<file path="src/rtl/cache_control_pkg.sv">
// Shared types for the L1 cache controller: FSM states and datapath mux encodings.
package cache_types;

    typedef enum logic [1:0] {
        IDLE      = 2'd0,
        WRITEBACK = 2'd1,
        ALLOCATE  = 2'd2
    } state_t;

    typedef enum logic {
        ADDR_CPU    = 1'b0,
        ADDR_VICTIM = 1'b1
    } pmem_addr_sel_t;

    typedef enum logic {
        DIN_CPU  = 1'b0,
        DIN_PMEM = 1'b1
    } data_in_sel_t;

    // One-hot per-way write-enable mask for a 2-way array.
    function automatic logic [1:0] way_mask(input logic way);
        return way ? 2'b10 : 2'b01;
    endfunction

endpackage

</file>
<file path="src/rtl/cache_control.sv">
// Write-back, write-allocate controller for the 2-way set-associative L1 (8 sets, 256-bit lines).
// Latency: hits respond in the request cycle; misses add a writeback (if dirty) and a fill, then respond one cycle after the fill.
// Backpressure: the CPU holds its request until mem_resp; pmem requests stay high until pmem_resp.
module cache_control
    import cache_types::*;
(
    input  logic       clk,
    input  logic       rst,
    input  logic       mem_read,
    input  logic       mem_write,
    input  logic       hit0,
    input  logic       hit1,
    input  logic       dirty0,
    input  logic       dirty1,
    input  logic       lru_out,
    input  logic       pmem_resp,
    output logic       mem_resp,
    output logic       pmem_read,
    output logic       pmem_write,
    output logic       pmem_addr_sel,
    output logic       data_in_sel,
    output logic       way_sel,
    output logic [1:0] load_data,
    output logic [1:0] load_tag,
    output logic [1:0] load_valid,
    output logic [1:0] load_dirty,
    output logic       dirty_in,
    output logic       load_lru,
    output logic       lru_in
);

    state_t state, next_state;
    logic   victim, next_victim;
    logic   hit, hit_way, victim_dirty, request;

    assign request      = mem_read | mem_write;
    assign hit          = hit0 | hit1;
    // Way 0 wins if both ways claim a hit.
    assign hit_way      = hit0 ? 1'b0 : 1'b1;
    assign victim_dirty = lru_out ? dirty1 : dirty0;

    always_comb begin
        next_state    = state;
        next_victim   = victim;
        mem_resp      = 1'b0;
        pmem_read     = 1'b0;
        pmem_write    = 1'b0;
        pmem_addr_sel = ADDR_CPU;
        data_in_sel   = DIN_CPU;
        way_sel       = 1'b0;
        load_data     = 2'b00;
        load_tag      = 2'b00;
        load_valid    = 2'b00;
        load_dirty    = 2'b00;
        dirty_in      = 1'b0;
        load_lru      = 1'b0;
        lru_in        = 1'b0;

        // Outputs are held quiet while reset is asserted so no array or pmem strobe escapes.
        if (!rst) begin
            unique case (state)
                IDLE: begin
                    if (request && hit) begin
                        mem_resp = 1'b1;
                        way_sel  = hit_way;
                        load_lru = 1'b1;
                        lru_in   = ~hit_way;
                        if (mem_write) begin
                            data_in_sel = DIN_CPU;
                            load_data   = way_mask(hit_way);
                            load_dirty  = way_mask(hit_way);
                            dirty_in    = 1'b1;
                        end
                    end else if (request) begin
                        next_victim = lru_out;
                        next_state  = victim_dirty ? WRITEBACK : ALLOCATE;
                    end
                end
                WRITEBACK: begin
                    pmem_write    = 1'b1;
                    pmem_addr_sel = ADDR_VICTIM;
                    way_sel       = victim;
                    if (pmem_resp)
                        next_state = ALLOCATE;
                end
                ALLOCATE: begin
                    pmem_read     = 1'b1;
                    pmem_addr_sel = ADDR_CPU;
                    data_in_sel   = DIN_PMEM;
                    way_sel       = victim;
                    if (pmem_resp) begin
                        load_data  = way_mask(victim);
                        load_tag   = way_mask(victim);
                        load_valid = way_mask(victim);
                        load_dirty = way_mask(victim);
                        dirty_in   = 1'b0;
                        next_state = IDLE;
                    end
                end
                default: next_state = IDLE;
            endcase
        end
    end

    always_ff @(posedge clk) begin
        if (rst) begin
            state  <= IDLE;
            victim <= 1'b0;
        end else begin
            state  <= next_state;
            victim <= next_victim;
        end
    end

endmodule

</file>
<file path="config.mk">
export PLATFORM = asap7
export DESIGN_NAME = cache_control
export DESIGN_NICKNAME = d
export VERILOG_FILES = /design/src/rtl/cache_control_pkg.sv /design/src/rtl/cache_control.sv
export SDC_FILE = /design/constraint.sdc
export NUM_CORES = 1
export LEC_CHECK = 0
export BUFFER_PORTS_ARGS = -buffer_cell BUFx3_ASAP7_75t_R
export CORE_AREA = 1 1 5.1 5.3
export CORNER = WC
export CTS_BUF_LIST = BUFx8_ASAP7_75t_R
export DETAILED_ROUTE_END_ITERATION = 8
export DIE_AREA = 0 0 6.1 6.3
export PLACE_DENSITY = 0.65
export SYNTH_ARGS = -nofsm -noshare
export SYNTH_HDL_FRONTEND = slang
export SYNTH_SLANG_ARGS = --single-unit
</file>
<file path="constraint.sdc">
# times in ps, capacitances in fF
create_clock -name clk -period 665 [get_ports clk]
set_input_delay 66.5 -clock clk [delete_from_list [all_inputs] [get_ports clk]]
set_output_delay 66.5 -clock clk [all_outputs]
set_load 5 [all_outputs]
</file>
==> results.cfg, run 1 <==
[critical_path]
worstPathRequired_ps = 599
path_class = reg -> out
critPathMaxFanout = 5
cp-start-kind = flop
crit_start = state[1]
reg2reg_from = state[1]
end_kind = output pin
arrival_ps = 348

[placement]
io_buffers = 26
place_area_sq_um = 7.70
dp_slack_ps = 312
place_inst = 95
gp_congestion = 0.457
hpwl_um = 101

[finish]
diodes = 0
nets = 80
drive_gt1_frac = 0.681
final_cell_area_sq_um = 8.27
fin_cells = 99
syn2layout_area_growth_pct = 48.4

[timing]
finalSetupViolCount = 0
min_period_over_period = 0.623
fin_ws_ps = 251
slew_violations = 0
layout_min_cycle_time_ps = 414
finalClockSkew_ps = 0.620
fmax_mhz = 2410
tightest_slew_ps = 78.5
fin_tns_setup_ps = 0
finalHoldViolations = 0
maxSlewHeadroom = 0.755
rsz0062_at_grt = false

[floorplan]
initial_utilization = 0.340
fp.dieW_um = 6.10
io_pins = 27
die_h_um = 6.30
core_area_sq_um = 16.4
fp-row-count = 15
dieArea_sq_um = 38.4

[power]
power_leakage_nw = 135
p_per_area_nw_per_um2 = 3460
vdd_ir_drop_max_uv = 713
p_total_w = 0.0000286

[routing]
ant_nets = 0
drcViolationCount = 0
vias = 481
routed_via_density = 4.86
drt_wl_total_um = 116
first_pass_iters = 1
first_iter_violations = 0
wire_per_inst_um = 1.17

[clocking]
path_clk_slew_ps = 13
numCtsBuffers = 3
cts_resized = 0
cts.path.max_buffers = 2
htree_levels = 1
clock_sinks = 3
cts_root_buffer = BUFx8
tritoncts = built
cts_setup_buffers = 0
insertion_delay_ps = 57
hold_buffers = 0

[synthesis]
ys_seq_elements = 3
avgSynthCellArea_sq_um = 0.109
syn-num-nets = 61
async_flop_share = 0
synth.yosys.seq_area_share = 0.157
ys.flop_type = DFFHQNx1
synth_cell_types = 22
yosys_warnings = 1
syn_area_sq_um = 5.57
synthTopCellsByArea = DFFHQNx1, BUFx2, AND3x1
yosysTopAreaCell = DFFHQNx1
syn_inst = 51
yosys.area.top_type_share = 0.157

[worst_hold_path]
worstHoldStart = pmem_resp
hold_class = in -> reg

[outcome]
status = finished, final reports clean

[grt]
grt_pass1_vias = 470
overflow = 0
grt_max_degree = 8
grt_pass1_wl_um = 186
track_usage = 0.0396

[job]
cap_violations = 0
where the power goes:
| group | switching (W) | total, W | internal (W) |
|---|---|---|---|
| combinational | 0.00000440 | 0.00000885 | 0.00000433 |
| clock | 0.00000258 | 0.0000147 | 0.0000121 |
| sequential | 0.000000397 | 0.00000506 | 0.00000465 |
| total | 0.00000738 | 0.0000286 | 0.0000211 |
cell usage after synthesis, types with 2 or more instances:
| master | count |
|---|---|
| BUFx2 | 10 |
| AND3x1 | 5 |
| INVx1 | 5 |
| AND2x2 | 4 |
| DFFHQNx1 | 3 |
| OA211x2 | 3 |
| AND3x4 | 2 |
| AO21x2 | 2 |
| BUFx6f | 2 |
| NAND2x1 | 2 |
| OA21x2 | 2 |
flip-flops by register name (all words and copies together), names as in the netlist:
signal / count
state: 2
victim: 1
cells by family after synthesis:
kind of cell	Yosys count	synth area share
and+or+nand+nor	17	0.348
buffers and inverters	19	0.249
DFF	3	0.157
AOI/OAI and AO/OA	11	0.217
xor gates and xnor gates	1	0.0288
layout make-up:
class	instances	area, sq um
timing repair buffer	26	2.27
fill	108	8.14
sequential	3	0.875
tap	30	0.875
multi-input combinational	29	3.31
inverter	7	0.365
clock buffer	3	0.525
clock inverter	1	0.0437
through the flow:
stage / utilization / hold WS [ps]
after floorplan: - / 111
after global placement: 0.469 / 119
after detailed placement: 0.469 / 118
after CTS: 0.504 / 57.1
after global routing: 0.504 / 60.1
final: 0.504 / 57.4
worst max-delay path, cell delays in order (launching register included):
cell and delay [ps]:
DFFHQNx1 102, INVx2 19, AND3x1 56, AND3x4 49
AO21x2 27, BUFx3 36
layout by cell type (no fill, tap or decap), drive strengths merged:
master	netlist	final
AND2	5	5
NOR2	1	1
NAND3	1	1
NAND2	2	2
AO22	1	1
DFFHQN	3	3
BUF	12	29
AO32	1	1
OAI21	1	1
OA211	3	3
INV	7	8
AO21	3	3
AND3	7	7
OA21	2	2
OR2	1	1
XOR2	1	1
routing by layer:
metal	up-vias	wire [um]	GRT usage
M3	33	55	0.0781
M4	17	12	0.0218
M7	-	0	0
M1	194	-	-
M5	0	7	0.0261
M6	0	0	0
M2	237	40	0.0684
worst paths after layout:
path / endpoint / slack (ps) / cells past startpoint
max: load_data[0] / 251 / 5
min: state[0] / 57 / 3
max reg2reg: victim / 410 / 4
min reg2reg: state[1] / 136 / 1
Note: power is estimated with default switching activity, not from simulation.
==> run 2: changes to the inputs <==
clock period = 420 ps   (was 665 ps; I/O delays follow)
==> results.cfg, run 2 (synthesis results as in run 1) <==
[outcome]
status = finished, final reports clean

[critical_path]
cp-start-kind = flop
critPathMaxFanout = 5
ff2ff_setup_slack_ps = 165
cp.depth = 5
crit_family = simple AND/OR/NAND/NOR gates
path_class = reg -> out
end_kind = output pin
critPathMaxStageDelay_ps = 102
worstPathRequired_ps = 378
r2r-end = victim
worst-path-buf-inv = 2
slowest_stage = DFFHQNx1
crit_start = state[1]
reg2reg_from = state[1]
arrival_ps = 346
rr_worst_depth = 4
worstPathCellList = INVx2 > AND3x1 > AND3x4 > AO21x2 > BUFx3

[grt]
overflow = 0
grt_pass1_vias = 460
grt_max_degree = 8
track_usage = 0.0419
grt_pass1_wl_um = 188

[clocking]
insertion_delay_ps = 57
hold_buffers = 0
path_clk_slew_ps = 13
numCtsBuffers = 3
clock_sinks = 3
cts_resized = 0
cts_setup_buffers = 0
htree_levels = 1
cts.path.max_buffers = 2
tritoncts = built
cts_root_buffer = BUFx8

[finish]
drive_gt1_frac = 0.681
multi_input_area_sq_um = 3.31
top_register = state
final_common_cell = BUFx3
largestRegisters = state: 2 flops, victim: 1 flops
nets = 80
diodes = 0
syn2layout_area_growth_pct = 48.4
final_cell_area_sq_um = 8.27
fin_cells = 99
regArea_sq_um = 0.875
layout_common_cells = BUFx3, INVx1, AND3x1
n_fill_cell = 105
largest_register_ff_count = 2

[routing]
drt_wl_total_um = 116
vias = 457
first_pass_iters = 4
routed_via_density = 4.62
ant_nets = 0
wire_per_inst_um = 1.17
drcViolationCount = 0
first_iter_violations = 3

[timing]
min_period_over_period = 0.924
fin_tns_setup_ps = 0
layout_min_cycle_time_ps = 388
finalHoldViolations = 0
finalSetupViolCount = 0
rsz0062_at_grt = false
hold_slack_ps = 32.7
fmax_mhz = 2580
tightest_slew_ps = 77.8
maxSlewHeadroom = 0.757
finalClockSkew_ps = 0.635
slew_violations = 0

[floorplan]
io_pins = 27
fp.dieW_um = 6.10
dieArea_sq_um = 38.4
die_h_um = 6.30
initial_utilization = 0.340
fp-row-count = 15
core_area_sq_um = 16.4

[worst_hold_path]
hold_end = state[0]
hold_class = in -> reg
worstHoldStart = pmem_resp
min_path_cells = 3

[power]
p_total_w = 0.0000452
vdd_ir_drop_max_uv = 1160
p_per_area_nw_per_um2 = 5470
power_leakage_nw = 135

[placement]
place_inst = 95
io_buffers = 26
hpwl_um = 101
gp_congestion = 0.457
place_area_sq_um = 7.70

[job]
cap_violations = 0
==> run 2: cell counts in the layout (fill, tap and decap cells not counted) <==
Identical to the previous run, type by type.
==> run 2: per-stage QoR <==
step	setup WS [ps]	utilization
6_report	31.8	0.504
5_1_grt	22.1	0.504
4_1_cts	30.6	0.504
3_5_place_dp	92.9	0.469
3_3_place_gp	95.0	0.469
2_1_floorplan	42.2	-
==> run 2: tightest hold or removal path, delay by kind of cell <==
kind | cells | cell delay [ps]
AOI/OAI and AO/OA | 1 | 29
buffers and inverters | 2 | 35
==> run 2: layer usage <==
layer | track usage | vias to the layer above | wire [um]
M1 | - | 194 | -
M2 | 0.0653 | 213 | 38
M3 | 0.0830 | 32 | 55
M4 | 0.0241 | 18 | 13
M5 | 0.0337 | 0 | 8
M6 | 0 | 0 | 0
M7 | 0 | - | 0
==> run 2: area by class of cell <==
type                            count  share of cell area
Tap cell                           30               0.106
Clock inverter                      1             0.00529
Clock buffer                        3              0.0635
Sequential cell                     3               0.106
Inverter                            7              0.0441
Timing Repair Buffer               26               0.275
Multi-Input combinational cell     29               0.400
==> run 2: worst max path at each step <==
stage,endpoint
6_report,load_data[0]
5_1_grt,load_dirty[0]
4_1_cts,load_dirty[0]
3_5_place_dp,load_dirty[0]
3_3_place_gp,load_data[0]
2_1_floorplan,load_dirty[0]
==> run 2: report_power, final <==
group | internal (W) | switching (W)
logic | 0.00000686 | 0.00000699
clock network | 0.0000192 | 0.00000407
registers | 0.00000736 | 0.000000618
total | 0.0000334 | 0.0000117
==> run 3: changes to the inputs <==
clock period = 500 ps   (was 420 ps; I/O delays follow)
==> results.cfg, run 3 (synthesis results as in run 1) <==
[worst_hold_path]
hold_class = in -> reg

[power]
vdd_ir_drop_max_uv = 973
p_per_area_nw_per_um2 = 4590
p_total_w = 0.0000380
power_leakage_nw = 135

[critical_path]
worstPathRequired_ps = 450
cp-start-kind = flop
arrival_ps = 346
worst-path-buf-inv = 2
worstPathCellList = INVx2 > AND3x1 > AND3x4 > AO21x2 > BUFx3
critPathMaxStageDelay_ps = 102
slowest_stage = DFFHQNx1
critPathMaxFanout = 5
end_kind = output pin
crit_family = simple AND/OR/NAND/NOR gates
path_class = reg -> out

[finish]
final_cell_area_sq_um = 8.27
largest_register_ff_count = 2
syn2layout_area_growth_pct = 48.4
n_fill_cell = 101
final_common_cell = BUFx3
diodes = 0
multi_input_area_sq_um = 3.31
drive_gt1_frac = 0.681
largestRegisters = state: 2 flops, victim: 1 flops
nets = 80
layout_common_cells = BUFx3, INVx1, AND3x1
regArea_sq_um = 0.875
top_register = state

[floorplan]
core_area_sq_um = 16.4
fp.dieW_um = 6.10
initial_utilization = 0.340
io_pins = 27
die_h_um = 6.30
dieArea_sq_um = 38.4
fp-row-count = 15

[timing]
layout_min_cycle_time_ps = 396
finalHoldViolations = 0
tightest_slew_ps = 78.3
fmax_mhz = 2520
maxSlewHeadroom = 0.755
slew_violations = 0
finalSetupViolCount = 0
finalClockSkew_ps = 0.678
rsz0062_at_grt = false
min_period_over_period = 0.793
fin_tns_setup_ps = 0

[clocking]
hold_buffers = 0
cts.path.max_buffers = 2
cts_root_buffer = BUFx8
insertion_delay_ps = 57
cts_setup_buffers = 0
path_clk_slew_ps = 13
htree_levels = 1
tritoncts = built
clock_sinks = 3
cts_resized = 0
numCtsBuffers = 3

[routing]
wl_m2_um = 39
routed_via_density = 4.57
drt_wl_total_um = 116
wire_per_inst_um = 1.17
vias = 452
ant_nets = 0
first_iter_violations = 20
first_pass_iters = 4
top_layer = M5
m4RoutedLength_um = 13
drcViolationCount = 0
route.m3.wl_um = 54

[grt]
grt_max_degree = 8
overflow = 0
grt_pass1_vias = 462
track_usage = 0.0415
grt_pass1_wl_um = 189

[outcome]
status = finished, final reports clean

[placement]
gp_congestion = 0.457
io_buffers = 26
hpwl_um = 102
place_area_sq_um = 7.70

[job]
cap_violations = 0
==> run 3: layout make-up <==
type | count | area share
multi-input combinational | 29 | 0.400
timing repair buffer | 26 | 0.275
sequential | 3 | 0.106
tap | 30 | 0.106
clock buffer | 3 | 0.0635
inverter | 7 | 0.0441
clock inverter | 1 | 0.00529
==> run 3: metrics by stage <==
| stage | worst slack [ps] | hold slack [ps] | utilization | std cells |
|---|---|---|---|---|
| 3_3_place_gp | 167 | 102 | 0.469 | 95 |
| 4_1_cts | 102 | 39.7 | 0.504 | 99 |
| 6_report | 104 | 40.0 | 0.504 | 99 |
| 2_1_floorplan | 114 | 94.6 | - | 51 |
| 3_5_place_dp | 165 | 101 | 0.469 | 95 |
| 5_1_grt | 93.7 | 42.6 | 0.504 | 99 |
==> run 3: layer usage <==
layer,vias up,GRT usage
M1,194,-
M2,210,0.0673
M3,31,0.0814
M4,17,0.0229
M5,0,0.0326
M6,0,0
M7,-,0
==> run 3: power by group <==
group	internal [W]	switching, W
Clock	0.0000161	0.00000341
Combinational	0.00000576	0.00000585
Sequential	0.00000619	0.000000521
Total	0.0000280	0.00000978
==> run 3: worst register-to-register path: cells and delay by family (launching register included) <==
kind,cells,stage delay (ps)
and+or+nand+nor,3,94
AOI/OAI and AO/OA,1,53
DFF,1,102
==> run 3: worst paths after layout <==
check | from | endpoint | slack [ps] | depth (start not counted)
max | state[1] | load_data[1] | 104 | 5
min | pmem_resp | state[0] | 40 | 3
max reg2reg | state[1] | victim | 246 | 4
min reg2reg | state[1] | state[1] | 136 | 1
